### src/rtl/uart_rx_if.sv
// uart_rx_if: received-byte bundle from uart_rx to its consumer.
// Carries the byte, the completion pulse, the per-frame error flags and the busy status.
`default_nettype none

interface uart_rx_if;
    logic [7:0] data_o;
    logic       valid_o;
    logic       parity_err_o;
    logic       crc_err_o;
    logic       frame_err_o;
    logic       busy_o;

    modport master (
        output data_o, valid_o, parity_err_o, crc_err_o, frame_err_o, busy_o
    );

    modport slave (
        input  data_o, valid_o, parity_err_o, crc_err_o, frame_err_o, busy_o
    );
endinterface

`default_nettype wire

### src/rtl/uart_rx.sv
// uart_rx: oversampling UART receiver with even parity, optional CRC-8 byte and stop-bit check.
// Reports each completed frame with a one-cycle valid pulse and registered error flags.
`default_nettype none

module uart_rx #(
    parameter int OVERSAMPLE = 16
) (
    input  wire logic  clk_i,
    input  wire logic  rst_i,
    input  wire logic  rx_i,
    input  wire logic  sample_tick_i,
    input  wire logic  crc_en_i,
    uart_rx_if.master  out_if
);

    localparam int             TW      = $clog2(OVERSAMPLE);
    localparam logic [TW-1:0]  HALF_M1 = TW'(OVERSAMPLE / 2 - 1);
    localparam logic [TW-1:0]  FULL_M1 = TW'(OVERSAMPLE - 1);
    localparam logic [7:0]     POLY    = 8'h07;

    typedef enum logic [2:0] {
        S_IDLE   = 3'd0,
        S_START  = 3'd1,
        S_DATA   = 3'd2,
        S_PARITY = 3'd3,
        S_CRC    = 3'd4,
        S_STOP   = 3'd5
    } state_t;

    state_t          state_q;
    logic            sync1_q, sync2_q, prev_q;
    logic [TW-1:0]   tcnt_q;
    logic [2:0]      bcnt_q;
    logic [7:0]      shreg_q, crc_q, cmp_q;
    logic            crc_en_q, par_acc_q, crc_acc_q;
    logic [7:0]      data_q;
    logic            valid_q, par_err_q, crc_err_q, frame_err_q, busy_q;

    logic            line, fall, sample_now, fb;
    logic [7:0]      shreg_d, crc_d, cmp_d;

    always_comb begin
        line       = sync2_q;
        fall       = prev_q & ~sync2_q;
        sample_now = 1'b0;
        if (state_q != S_IDLE && sample_tick_i)
            sample_now = (tcnt_q == ((state_q == S_START) ? HALF_M1 : FULL_M1));
        shreg_d = {line, shreg_q[7:1]};
        fb      = crc_q[7] ^ line;
        crc_d   = {crc_q[6:0], 1'b0} ^ (fb ? POLY : 8'h00);
        cmp_d   = {cmp_q[6:0], line};
    end

    always_ff @(posedge clk_i or negedge rst_i) begin
        if (!rst_i) begin
            state_q     <= S_IDLE;
            sync1_q     <= 1'b1;
            sync2_q     <= 1'b1;
            prev_q      <= 1'b1;
            tcnt_q      <= '0;
            bcnt_q      <= '0;
            shreg_q     <= '0;
            crc_q       <= '0;
            cmp_q       <= '0;
            crc_en_q    <= 1'b0;
            par_acc_q   <= 1'b0;
            crc_acc_q   <= 1'b0;
            data_q      <= '0;
            valid_q     <= 1'b0;
            par_err_q   <= 1'b0;
            crc_err_q   <= 1'b0;
            frame_err_q <= 1'b0;
            busy_q      <= 1'b0;
        end else begin
            sync1_q <= rx_i;
            sync2_q <= sync1_q;
            prev_q  <= sync2_q;
            valid_q <= 1'b0;

            // Every sample point restarts the count, so the next bit centre is OVERSAMPLE ticks later.
            if (state_q != S_IDLE && sample_tick_i)
                tcnt_q <= sample_now ? '0 : tcnt_q + 1'b1;

            case (state_q)
                S_IDLE: begin
                    tcnt_q <= '0;
                    if (fall) begin
                        state_q   <= S_START;
                        busy_q    <= 1'b1;
                        crc_en_q  <= crc_en_i;
                        crc_q     <= '0;
                        bcnt_q    <= '0;
                        crc_acc_q <= 1'b0;
                    end
                end
                S_START: begin
                    if (sample_now) begin
                        if (!line) begin
                            state_q <= S_DATA;
                        end else begin
                            state_q <= S_IDLE;
                            busy_q  <= 1'b0;
                        end
                    end
                end
                S_DATA: begin
                    if (sample_now) begin
                        shreg_q <= shreg_d;
                        crc_q   <= crc_d;
                        bcnt_q  <= bcnt_q + 3'd1;
                        if (bcnt_q == 3'd7)
                            state_q <= S_PARITY;
                    end
                end
                S_PARITY: begin
                    if (sample_now) begin
                        par_acc_q <= (line != ^shreg_q);
                        bcnt_q    <= '0;
                        state_q   <= crc_en_q ? S_CRC : S_STOP;
                    end
                end
                S_CRC: begin
                    if (sample_now) begin
                        cmp_q  <= cmp_d;
                        bcnt_q <= bcnt_q + 3'd1;
                        if (bcnt_q == 3'd7) begin
                            crc_acc_q <= (cmp_d != crc_q);
                            state_q   <= S_STOP;
                        end
                    end
                end
                S_STOP: begin
                    if (sample_now) begin
                        data_q      <= shreg_q;
                        par_err_q   <= par_acc_q;
                        crc_err_q   <= crc_acc_q;
                        frame_err_q <= ~line;
                        valid_q     <= 1'b1;
                        busy_q      <= 1'b0;
                        state_q     <= S_IDLE;
                    end
                end
                default: state_q <= S_IDLE;
            endcase
        end
    end

    assign out_if.data_o       = data_q;
    assign out_if.valid_o      = valid_q;
    assign out_if.parity_err_o = par_err_q;
    assign out_if.crc_err_o    = crc_err_q;
    assign out_if.frame_err_o  = frame_err_q;
    assign out_if.busy_o       = busy_q;

endmodule

`default_nettype wire

### src/flat_wrapper.sv
// flat-port wrapper written by rule: the top's interface ports become plain ports
module uart_rx_flat 
#(
    parameter int OVERSAMPLE = 16
)
  (clk_i, rst_i, rx_i, sample_tick_i, crc_en_i, out_if_data_o, out_if_valid_o, out_if_parity_err_o, out_if_crc_err_o, out_if_frame_err_o, out_if_busy_o);
  uart_rx_if out_if_i ();
  input  wire logic clk_i;
  input  wire logic rst_i;
  input  wire logic rx_i;
  input  wire logic sample_tick_i;
  input  wire logic crc_en_i;
  output wire logic [$bits(out_if_i.data_o)-1:0] out_if_data_o;
  output wire logic [$bits(out_if_i.valid_o)-1:0] out_if_valid_o;
  output wire logic [$bits(out_if_i.parity_err_o)-1:0] out_if_parity_err_o;
  output wire logic [$bits(out_if_i.crc_err_o)-1:0] out_if_crc_err_o;
  output wire logic [$bits(out_if_i.frame_err_o)-1:0] out_if_frame_err_o;
  output wire logic [$bits(out_if_i.busy_o)-1:0] out_if_busy_o;
  assign out_if_data_o = out_if_i.data_o;
  assign out_if_valid_o = out_if_i.valid_o;
  assign out_if_parity_err_o = out_if_i.parity_err_o;
  assign out_if_crc_err_o = out_if_i.crc_err_o;
  assign out_if_frame_err_o = out_if_i.frame_err_o;
  assign out_if_busy_o = out_if_i.busy_o;
  uart_rx #(.OVERSAMPLE(OVERSAMPLE)) u_core (.clk_i(clk_i), .rst_i(rst_i), .rx_i(rx_i), .sample_tick_i(sample_tick_i), .crc_en_i(crc_en_i), .out_if(out_if_i));
endmodule
### config.mk
export PLATFORM = ihp-sg13g2
export DESIGN_NAME = uart_rx_flat
export DESIGN_NICKNAME = d
export VERILOG_FILES = /design/src/rtl/uart_rx_if.sv /design/src/rtl/uart_rx.sv /design/src/flat_wrapper.sv
export SDC_FILE = /design/constraint.sdc
export NUM_CORES = 1
export LEC_CHECK = 0
export ABC_AREA = 0
export BUFFER_PORTS_ARGS = -buffer_cell sg13g2_buf_1
export CORE_AREA = 20 20 123 126
export CTS_BUF_LIST = sg13g2_buf_2 sg13g2_buf_4 sg13g2_buf_8
export CTS_CLUSTER_SIZE = 4
export DETAILED_ROUTE_END_ITERATION = 10
export DIE_AREA = 0 0 143 146
export PLACE_DENSITY = 0.62
export SLEW_MARGIN = 20
export SYNTH_ARGS = -nofsm -noshare
export SYNTH_HDL_FRONTEND = slang
export SYNTH_SLANG_ARGS = --single-unit
### constraint.sdc
create_clock -name clk_i -period 1.5 [get_ports clk_i]
set_input_delay 0.3 -clock clk_i [delete_from_list [all_inputs] [get_ports clk_i]]
set_output_delay 0.3 -clock clk_i [all_outputs]
set_load 0.005 [all_outputs]
==> summary.md, run 1 <==
| Metric | Value |
|---|---|
| Cells after Synth | 223 |
| Cell Area, Placed | 4801 um2 |
| Max-slew violations | 0 |
| Die Height | 146 um |
| Hold Vio Cnt, Final | 0 |
| Mapped Area | 4603 um2 |
| CP peak stage delay | 0.23 ns |
| CP required | 1.62 ns |
| Crit path kind | reg -> reg |
| HPWL reported at the end of detailed placement | 4.838 mm |
| WL Metal3 | 3.068 mm |
| Worst EP arrival | 1.34 ns |
| Worst-path cell chain | and4_2 > and2_2 > and2_1 > buf_1 > mux2_2 |
| Sequential cell area fraction in the yosys report | 55.34% |
| Layout area overhead | 7.607% |
| Finished Core Util | 47.25% |
| Critical Path Source Type | register |
| Max VDD drop | 4.766 mV |
| Main combinational cell family by area after synthesis | simple AND/OR/NAND/NOR gates |
| Routability cong. | 0.4630 |
| Worst-Skew Late Latency | 0.23 ns |
| R2r startpoint | u_core.tcnt_q[0] |
| Yosys top cell by area | dfrbpq_1 |
| Mux share of post-synthesis cell area | 13.28% |
| H-tree depth | 3 |
| Post-CTS Resized | 0 |
| Die ar. | 20880 um2 |
| Share of cells above drive strength 1 | 8.856% |
| Worst path slowest cell | dfrbpq_1 |
| Setup TNS | 0 ns |
| Finish-stage setup viols | 0 |
| Wire per inst | 23.73 um |
| Post-synth top area share | 55.34% |
| R2r worst-path depth | 5 |
| Drt total wl | 6.432 mm |
| Post CTS Setup Buffer Count | 0 |
| Post-route design area | 4953 um2 |
| DRC | 0 |
| Power Dens Cells | 581.0 nW/um2 |
| Compound-Gate Fraction of Synth Area | 5.558% |
| Hold_buf cts | 0 |
| Max Cap Viol | 0 |
| Vias | 1648 |
| Die extent in x | 143 um |
| Metal4 WL | 78 um |
| Clock slew at reported path FFs | 0.05 ns |
| Largest net degree at the start of global routing | 9 |
| DR pass1 iterations | 4 |
| Multi-input gate area | 1853 um2 |
| Core Rows | 27 |
| Syn_nets | 228 |
| Synth area leaders | dfrbpq_1 55%, mux2_1 10%, xnor2_1 5.4% |
| DRT antenna net count | 0 |
| Worst-Margin Slew | 0.2500 ns |
| Commonest non-fill, non-tap cell in the layout | dfrbpq_1 |
| # fillers | 607 |
| Dpl ws | 0.1347 ns |
| Post-route setup slack | 0.2755 ns |
| # IOs | 18 |
| Root Buffer | buf_4 |
| Reg2reg end | u_core.shreg_q[5] |
| Final min period | 1.224 ns |
| Initial antenna violation count | 0 |
| Global-route wire length before repair | 10.59 mm |
| # diodes | 0 |
| Worst setup endpoint | u_core.shreg_q[5] |
| Post-Syn Area per Cell | 20.64 um2 |
| Vias in the first global route | 1787 |
| Clock skew | 0.003832 ns |
| Post-synthesis register bit count | 52 |
| GRT Resource Usage Total | 4.546% |
| Netlist cell types | 31 |
| CTS tree | done |
| Initial DRC Count | 46 |
| Reg area | 2547 um2 |
| Gr ovfl total | 0 |
| Worst reg2reg setup slack | 0.28 ns |
| Max Clock Freq | 0.8167 GHz |
| Clock sink count | 52 |
| Clk buf depth | 2 |
| Total core area | 10480 um2 |
| Wl on Metal2 | 3.285 mm |
| Status | completed |
| Average vias per placed instance | 6.081 |
| Initial Util | 43.91% |
| Worst Setup SP | u_core.tcnt_q[0] |
| CP Max Fanout | 8 |
| Simple-Gate Fraction of Synth Area | 13.84% |
| # nets final | 274 |
| Unrepaired setup endpoints after global routing | false |
| Final Cycle Share | 81.63% |
| Synthesis Warnings | 1 |
| Most frequent cells in the layout | 52 x dfrbpq_1, 45 x buf_1, 26 x mux2_1, 17 x xnor2_1, 13 x nor2_1 |
| Tapcell count | 0 |
| Max-fanout violation count | 0 |
| Min-delay worst type | in -> reg |
| Lkg Pwr | 367.1 nW |
| TritonCTS buffer count | 9 |
| # port buffers | 17 |
| Crit. End Element | register |
| Max-slew headroom | 90.03% |
| Xor/xnor share of the synthesized area | 7.568% |
-- power breakdown --
part / switching (mW) / internal [mW] / total, mW
clock network: 0.296 / 0.229 / 0.525
logic: 0.187 / 0.131 / 0.319
registers: 0.0530 / 1.98 / 2.03
total: 0.536 / 2.34 / 2.88
-- sequential cells by signal, summed over array words and instances (netlist names), 3 cells and up --
name and count:
u_core.crc_q 8, u_core.out_if.data_o 8, u_core.shreg_q 8, u_core.cmp_q 7, u_core.tcnt_q 4, u_core.bcnt_q 3
u_core.state_q 3
-- per-layer routing --
layer / vias to the layer above / global-route usage (%) / share of wire [%]
Metal1: 908 / - / -
Metal3: 19 / 7.918 / 48
Metal2: 721 / 10.49 / 51
Metal5: - / 0 / 0
Metal4: 0 / 0 / 1.2
-- synth_stat cells --
cell,count
a21o_1,1
a21oi_1,11
a221oi_1,3
and2_1,9
and2_2,1
and4_1,1
and4_2,1
buf_1,6
buf_2,1
buf_4,2
buf_8,4
dfrbpq_1,52
inv_1,5
mux2_1,26
mux2_2,7
nand2_1,10
nand2_2,1
nand2b_1,4
nand2b_2,1
nand3_1,10
nand4_1,7
nor2_1,13
nor2_2,1
nor2b_1,3
nor3_1,3
nor4_1,1
o21ai_1,11
or2_1,3
or4_1,1
xnor2_1,17
xor2_1,7
-- how the worst min path moves through the flow --
| stage | end | startpoint | depth (start not counted) |
|---|---|---|---|
| after floorplan | u_core.line | u_core.sync1_q | 0 |
| after global placement | u_core.line | u_core.sync1_q | 0 |
| after detailed placement | u_core.line | u_core.sync1_q | 0 |
| after CTS | u_core.sync1_q | rx_i | 2 |
| after global routing | u_core.sync1_q | rx_i | 2 |
| final | u_core.sync1_q | rx_i | 2 |
-- per-stage QoR --
step           power, mW  instances  hold slack (ns)
6_report           2.878        271           0.1645
5_1_grt            2.995        271           0.1645
4_1_cts            2.900        271           0.1558
3_5_place_dp       2.383        258           0.1874
3_3_place_gp       2.382        258           0.1871
2_1_floorplan      2.298        223           0.1836
-- critical path: cells and delay by family (launching register included) --
family	cells	cell delay [ns]
simple gates	3	0.47
flops	1	0.23
buf+inv	1	0.19
mux	1	0.22
-- kinds of logic (layout without fill, tap and decap cells) --
group / Yosys count / count (layout)
flip-flops: 52 / 52
multiplexers: 33 / 33
AND/OR/NAND/NOR: 70 / 70
buffers and inverters: 18 / 66
XOR/XNOR: 24 / 24
AO/OA/AOI/OAI: 26 / 26
-- final cells by class --
| cell class | count | area share [%] |
|---|---|---|
| timing repair buffer | 48 | 7.546 |
| sequential | 52 | 51.43 |
| clock buffer | 9 | 2.637 |
| clock inverter | 4 | 0.4396 |
| inverter | 5 | 0.5495 |
| multi-input combinational | 153 | 37.40 |
Power figures use the tool's default switching activity.
==> run 2: changes to the inputs <==
==> constraint.sdc (replaced) <==
create_clock -name clk_i -period 1.3 [get_ports clk_i]
set_input_delay 0.26 -clock clk_i [delete_from_list [all_inputs] [get_ports clk_i]]
set_output_delay 0.26 -clock clk_i [all_outputs]
set_load 0.005 [all_outputs]
==> run 2 against run 1 <==
Fmax rose by 6.1%. First-iteration DRC count rose by 39%. Global-route usage barely moved. Clock power rose by 14%. Design area rose by 0.48%. Wire length fell by 0.76%.
==> summary.md, run 2 (synthesis gave the netlist of run 1 again) <==
| Metric | Value |
|---|---|
| Most frequent cells in the layout | 52 x dfrbpq_1, 42 x buf_1, 26 x mux2_1, 17 x xnor2_1, 13 x nor2_1 |
| Finished Core Util | 47.47% (+0.22 points) |
| Drt total wl | 6.383 mm (-0.76%) |
| Post-CTS Resized | 0 (unchanged) |
| Vias | 1653 (+0.30%) |
| Die ar. | 20880 um2 (unchanged) |
| Worst path slowest cell | dfrbpq_1 |
| Hold path start | rx_i |
| Reg2reg end | u_core.crc_q[6] |
| # IOs | 18 (unchanged) |
| Core Rows | 27 (unchanged) |
| Hold_buf cts | 0 (unchanged) |
| DR pass1 iterations | 4 (unchanged) |
| Worst-Margin Slew | 0.2577 ns (+0.007656 ns) |
| Worst-path cell chain | and4_2 > and2_2 > and2_1 > nand2b_2 > mux2_1 |
| # nets final | 276 (+0.73%) |
| Status | completed |
| DRT antenna net count | 0 (unchanged) |
| Root Buffer | buf_4 |
| WHS Endpoint | u_core.sync1_q |
| Buf+Inv Stages, Crit Path | 0 (-1) |
| Routability cong. | 0.4630 (unchanged) |
| Post CTS Setup Buffer Count | 0 (unchanged) |
| Largest delay share family, worst path | simple AND/OR/NAND/NOR gates |
| Layout area overhead | 8.120% |
| Hold Path Cell Cnt | 2 (unchanged) |
| Worst reg2reg setup slack | 0.15 ns (-0.13 ns) |
| Unrepaired setup endpoints after global routing | false |
| Setup TNS | 0 ns (unchanged) |
| CP peak stage delay | 0.23 ns (about the same) |
| Clock slew at reported path FFs | 0.05 ns (about the same) |
| Initial antenna violation count | 0 (unchanged) |
| Finish-stage setup viols | 0 (unchanged) |
| Power Dens Cells | 667.2 nW/um2 (+15%) |
| Max Cap Viol | 0 (unchanged) |
| Vias in the first global route | 1785 (-0.11%) |
| Worst EP arrival | 1.27 ns (-0.07 ns) |
| Clock skew | 0.006332 ns (+0.002500 ns) |
| # diodes | 0 (unchanged) |
| Min-delay worst type | in -> reg |
| Share of cells above drive strength 1 | 10.62% (+1.8 points) |
| CP required | 1.41 ns (-0.21 ns) |
| Lkg Pwr | 369.2 nW (+0.57%) |
| Crit. End Element | register |
| Max-slew headroom | 89.72% (-0.31 points) |
| Die Height | 146 um (unchanged) |
| Commonest non-fill, non-tap cell in the layout | dfrbpq_1 |
| Average vias per placed instance | 6.055 (-0.43%) |
| Max VDD drop | 5.827 mV (+22%) |
| GRT Resource Usage Total | 4.565% (+0.019 points) |
| Largest net degree at the start of global routing | 9 (unchanged) |
| Tapcell count | 0 (unchanged) |
| CP Max Fanout | 8 (unchanged) |
| H-tree depth | 3 (unchanged) |
| R2r startpoint | u_core.tcnt_q[0] |
| Max Clock Freq | 0.8664 GHz (+6.1%) |
| Gr ovfl total | 0 (unchanged) |
| HPWL reported at the end of detailed placement | 4.857 mm (+0.39%) |
| Total core area | 10480 um2 (unchanged) |
| Max-slew violations | 0 (unchanged) |
| Max-fanout violation count | 0 (unchanged) |
| Final min period | 1.154 ns (-0.07030 ns) |
| Initial DRC Count | 64 (+39%) |
| DRC | 0 (unchanged) |
| Pwr Total | 3.321 mW (+15%) |
| R2r worst-path depth | 5 (unchanged) |
| Clk buf depth | 2 (unchanged) |
| Worst-Skew Late Latency | 0.23 ns (about the same) |
| Global-route wire length before repair | 10.72 mm (+1.2%) |
| # fillers | 594 (-2.1%) |
| Critical Path Source Type | register |
| Initial Util | 43.91% (unchanged) |
| Clock sink count | 52 (unchanged) |
| TritonCTS buffer count | 9 (unchanged) |
| Final Cycle Share | 88.78% (+7.2 points) |
| Die extent in x | 143 um (unchanged) |
| CTS tree | done |
| Wire per inst | 23.38 um (-1.5%) |
| Crit path kind | reg -> reg |
| # port buffers | 17 (unchanged) |
| Hold Vio Cnt, Final | 0 (unchanged) |
[run 2: cell count changes in the layout (fill, tap and decap cells not counted), sizes merged]
cell	previous run	this run
buf	57	59
[run 2: worst max-delay path by stage]
stage | slack, ns | cells after the start | to | from
6_report | 0.15 | 5 | u_core.crc_q[6] | u_core.tcnt_q[0]
5_1_grt | 0.05 | 6 | u_core.cmp_q[1] | u_core.tcnt_q[0]
4_1_cts | 0.13 | 5 | u_core.crc_q[6] | u_core.tcnt_q[0]
3_5_place_dp | 0.05 | 6 | u_core.crc_q[6] | sample_tick_i
3_3_place_gp | 0.06 | 7 | u_core.bcnt_q[2] | sample_tick_i
2_1_floorplan | 0.08 | 7 | u_core.crc_q[0] | sample_tick_i
[run 2: worst reg2reg max path: stages (launching register included)]
cell      delay (ns)
dfrbpq_1        0.23
and4_2          0.20
and2_2          0.13
and2_1          0.11
nand2b_2        0.17
mux2_1          0.19
[run 2: through the flow]
step / worst slack [ns] / instances / area [um2] / hold WS, ns
2_1_floorplan: 0.08484 / 223 / 4603 / 0.1836
3_3_place_gp: 0.06043 / 260 / 4824 / 0.1850
3_5_place_dp: 0.04827 / 260 / 4824 / 0.1842
4_1_cts: 0.1345 / 273 / 4977 / 0.1197
5_1_grt: 0.05142 / 273 / 4977 / 0.1265
6_report: 0.1458 / 273 / 4977 / 0.1332
[run 2: cell type report]
cell class / count / area [um2] / area share [%]
clock buffer: 9 / 130.6 / 2.625
clock inverter: 4 / 21.77 / 0.4375
inverter: 5 / 27.22 / 0.5468
multi-input combinational: 153 / 1853 / 37.22
sequential: 52 / 2547 / 51.18
timing repair buffer: 50 / 397.4 / 7.984
[run 2: where the power goes]
part / switching (mW) / internal (mW)
sequential: 0.0763 / 2.29
combinational: 0.206 / 0.151
clock: 0.337 / 0.265
[run 2: per-layer routing]
layer	vias up	track usage, %	routed length, um
Metal1	910	-	-
Metal5	-	0	0
Metal2	737	10.49	3242
Metal3	6	7.988	3075
Metal4	0	0	65
==> run 3: changes to the inputs <==
--- a/config.mk
+++ b/config.mk
@@ -12,7 +12,6 @@
 export CTS_CLUSTER_SIZE = 4
 export DETAILED_ROUTE_END_ITERATION = 10
 export DIE_AREA = 0 0 143 146
-export PLACE_DENSITY = 0.62
 export SLEW_MARGIN = 20
 export SYNTH_ARGS = -nofsm -noshare
 export SYNTH_HDL_FRONTEND = slang
==> run 3 against run 2 <==
Global-route usage up 0.14 points. Register-to-register slack worse by 0.05 ns. Power up 1.1%. First-iteration DRC count up 78%. Wire length up 5.5%. Clock power up 2%. Sequential cell count unchanged. Via count down 0.79%. Count of clock-buffer cells in the layout unchanged. Critical path depth up 1. Clock skew down 0.0017 ns. Final cell count down 0.37%. Largest power group unchanged.
==> summary.md, run 3 (synthesis gave the netlist of run 1 again) <==
| Metric | Value |
|---|---|
| Hold Path Cell Cnt | 2 (unchanged) |
| Post-CTS Resized | 0 (unchanged) |
| TritonCTS buffer count | 9 (unchanged) |
| Clock slew at reported path FFs | 0.05 ns (about the same) |
| Commonest non-fill, non-tap cell in the layout | dfrbpq_1 |
| Worst-path cell chain | and4_2 > and2_2 > buf_1 > nand2_1 > o21ai_1 > a221oi_1 |
| # port buffers | 17 (unchanged) |
| CTS tree | done |
| Max-slew violations | 0 (unchanged) |
| Clock sink count | 52 (unchanged) |
| Gr ovfl total | 0 (unchanged) |
| Max Cap Viol | 0 (unchanged) |
| Root Buffer | buf_4 |
| # nets final | 275 (-0.36%) |
| Core Rows | 27 (unchanged) |
| Die Height | 146 um (unchanged) |
| CP Max Fanout | 7 (-1) |
| Setup TNS | 0 ns (unchanged) |
| Routability cong. | 0.4558 (-1.6%) |
| Lkg Pwr | 369.4 nW (about the same) |
| Max VDD drop | 5.451 mV (-6.5%) |
| Min-delay worst type | in -> reg |
| Vias | 1640 (-0.79%) |
| Final min period | 1.204 ns (+0.04947 ns) |
| Worst path slowest cell | dfrbpq_1 |
| Cell Area, Placed | 4861 um2 (+0.75%) |
| Status | completed |
| DRC | 0 (unchanged) |
| Share of cells above drive strength 1 | 11.40% (+0.77 points) |
| Drt total wl | 6.731 mm (+5.5%) |
| Global-route wire length before repair | 10.95 mm (+2.2%) |
| Largest net degree at the start of global routing | 9 (unchanged) |
| Largest delay share family, worst path | simple AND/OR/NAND/NOR gates |
| Max Clock Freq | 0.8308 GHz (-4.1%) |
| Vias in the first global route | 1828 (+2.4%) |
| Layout area overhead | 8.908% |
| HPWL reported at the end of detailed placement | 5.003 mm (+3.0%) |
| Critical Path Source Type | register |
| Wire per inst | 24.75 um (+5.8%) |
| Hold Vio Cnt, Final | 0 (unchanged) |
| # IOs | 18 (unchanged) |
| Tapcell count | 0 (unchanged) |
| GRT Resource Usage Total | 4.706% (+0.14 points) |
| Post CTS Setup Buffer Count | 0 (unchanged) |
| Worst-Margin Slew | 0.2583 ns (+0.0005798 ns) |
| Hold path start | rx_i |
| R2r worst-path depth | 6 (+1) |
| Final hold slack | 0.1224 ns (-0.01079 ns) |
| Buf+Inv Stages, Crit Path | 1 (+1) |
| R2r startpoint | u_core.tcnt_q[0] |
| Max-fanout violation count | 0 (unchanged) |
| WHS Endpoint | u_core.sync1_q |
| Critical path depth | 6 (+1) |
| Initial antenna violation count | 0 (unchanged) |
| Average vias per placed instance | 6.029 (-0.42%) |
| Pwr Total | 3.357 mW (+1.1%) |
| Unrepaired setup endpoints after global routing | false |
| Initial Util | 43.91% (unchanged) |
| H-tree depth | 3 (unchanged) |
| Clk buf depth | 2 (unchanged) |
| Most frequent cells in the layout | 52 x dfrbpq_1, 39 x buf_1, 26 x mux2_1, 17 x xnor2_1, 13 x nor2_1 |
| DR pass1 iterations | 4 (unchanged) |
| Initial DRC Count | 114 (+78%) |
| Worst-Skew Late Latency | 0.24 ns (about the same) |
| Final Cycle Share | 92.59% (+3.8 points) |
| Power Dens Cells | 669.7 nW/um2 (+0.37%) |
| Die extent in x | 143 um (unchanged) |
| Hold_buf cts | 0 (unchanged) |
| Clock skew | 0.004646 ns (-0.001686 ns) |
| Crit path kind | reg -> reg |
| Worst EP arrival | 1.31 ns (+0.04 ns) |
| # diodes | 0 (unchanged) |
| Finish-stage setup viols | 0 (unchanged) |
| CP peak stage delay | 0.24 ns (about the same) |
| Total core area | 10480 um2 (unchanged) |
| Finished Core Util | 47.82% (+0.35 points) |
| CP required | 1.41 ns (about the same) |
| Crit. End Element | register |
| Max-slew headroom | 89.70% (about the same) |
| Worst reg2reg setup slack | 0.1 ns (-0.05 ns) |
| Die ar. | 20880 um2 (unchanged) |
| DRT antenna net count | 0 (unchanged) |
| Post-route design area | 5013 um2 (+0.73%) |
| Reg2reg end | u_core.bcnt_q[2] |
run 3: changes by cell type in the layout (fill, tap and decap cells not counted):
| cell | change |
|---|---|
| buf_1 | -3 |
| buf_2 | -2 |
| buf_4 | +2 |
| buf_8 | +2 |
run 3: worst max-delay path by stage:
stage                startpoint               end  slack, ns
2_1_floorplan     sample_tick_i   u_core.crc_q[0]       0.08
3_3_place_gp      sample_tick_i  u_core.bcnt_q[2]       0.05
3_5_place_dp      sample_tick_i  u_core.bcnt_q[2]      0.001
4_1_cts        u_core.tcnt_q[0]  u_core.bcnt_q[2]       0.10
5_1_grt        u_core.tcnt_q[0]  u_core.bcnt_q[2]       0.01
6_report       u_core.tcnt_q[0]  u_core.bcnt_q[2]        0.1
run 3: area by class of cell:
type / instances / area, um2
Fill cell: 590 / 5470
Inverter: 5 / 27.22
Clock inverter: 4 / 21.77
Timing Repair Buffer: 49 / 433.6
Clock buffer: 9 / 130.6
Sequential cell: 52 / 2547
Multi-Input combinational cell: 153 / 1853
run 3: through the flow:
| stage | setup slack, ns | cells |
|---|---|---|
| 3_3_place_gp | 0.04645 | 259 |
| 2_1_floorplan | 0.08484 | 223 |
| 6_report | 0.09634 | 272 |
| 3_5_place_dp | 0.001338 | 259 |
| 4_1_cts | 0.1024 | 272 |
| 5_1_grt | 0.01428 | 272 |
run 3: worst reg2reg max path, stage delays in order (launching register included):
cell and delay [ns]:
dfrbpq_1 0.24, and4_2 0.20, and2_2 0.14, buf_1 0.17, nand2_1 0.11, o21ai_1 0.12, a221oi_1 0.09
run 3: report_power, final:
part	switching (mW)	internal, mW
Clock	0.349	0.265
Combinational	0.220	0.161
Sequential	0.0769	2.29
run 3: metal layers:
metal,part of all wire (%),global-route usage (%),wire (um),vias up
Metal2,53,11.63,3590,726
Metal3,46,7.590,3064,9
Metal1,-,-,-,905
Metal4,1.1,0,77,0
Metal5,0,0,0,-
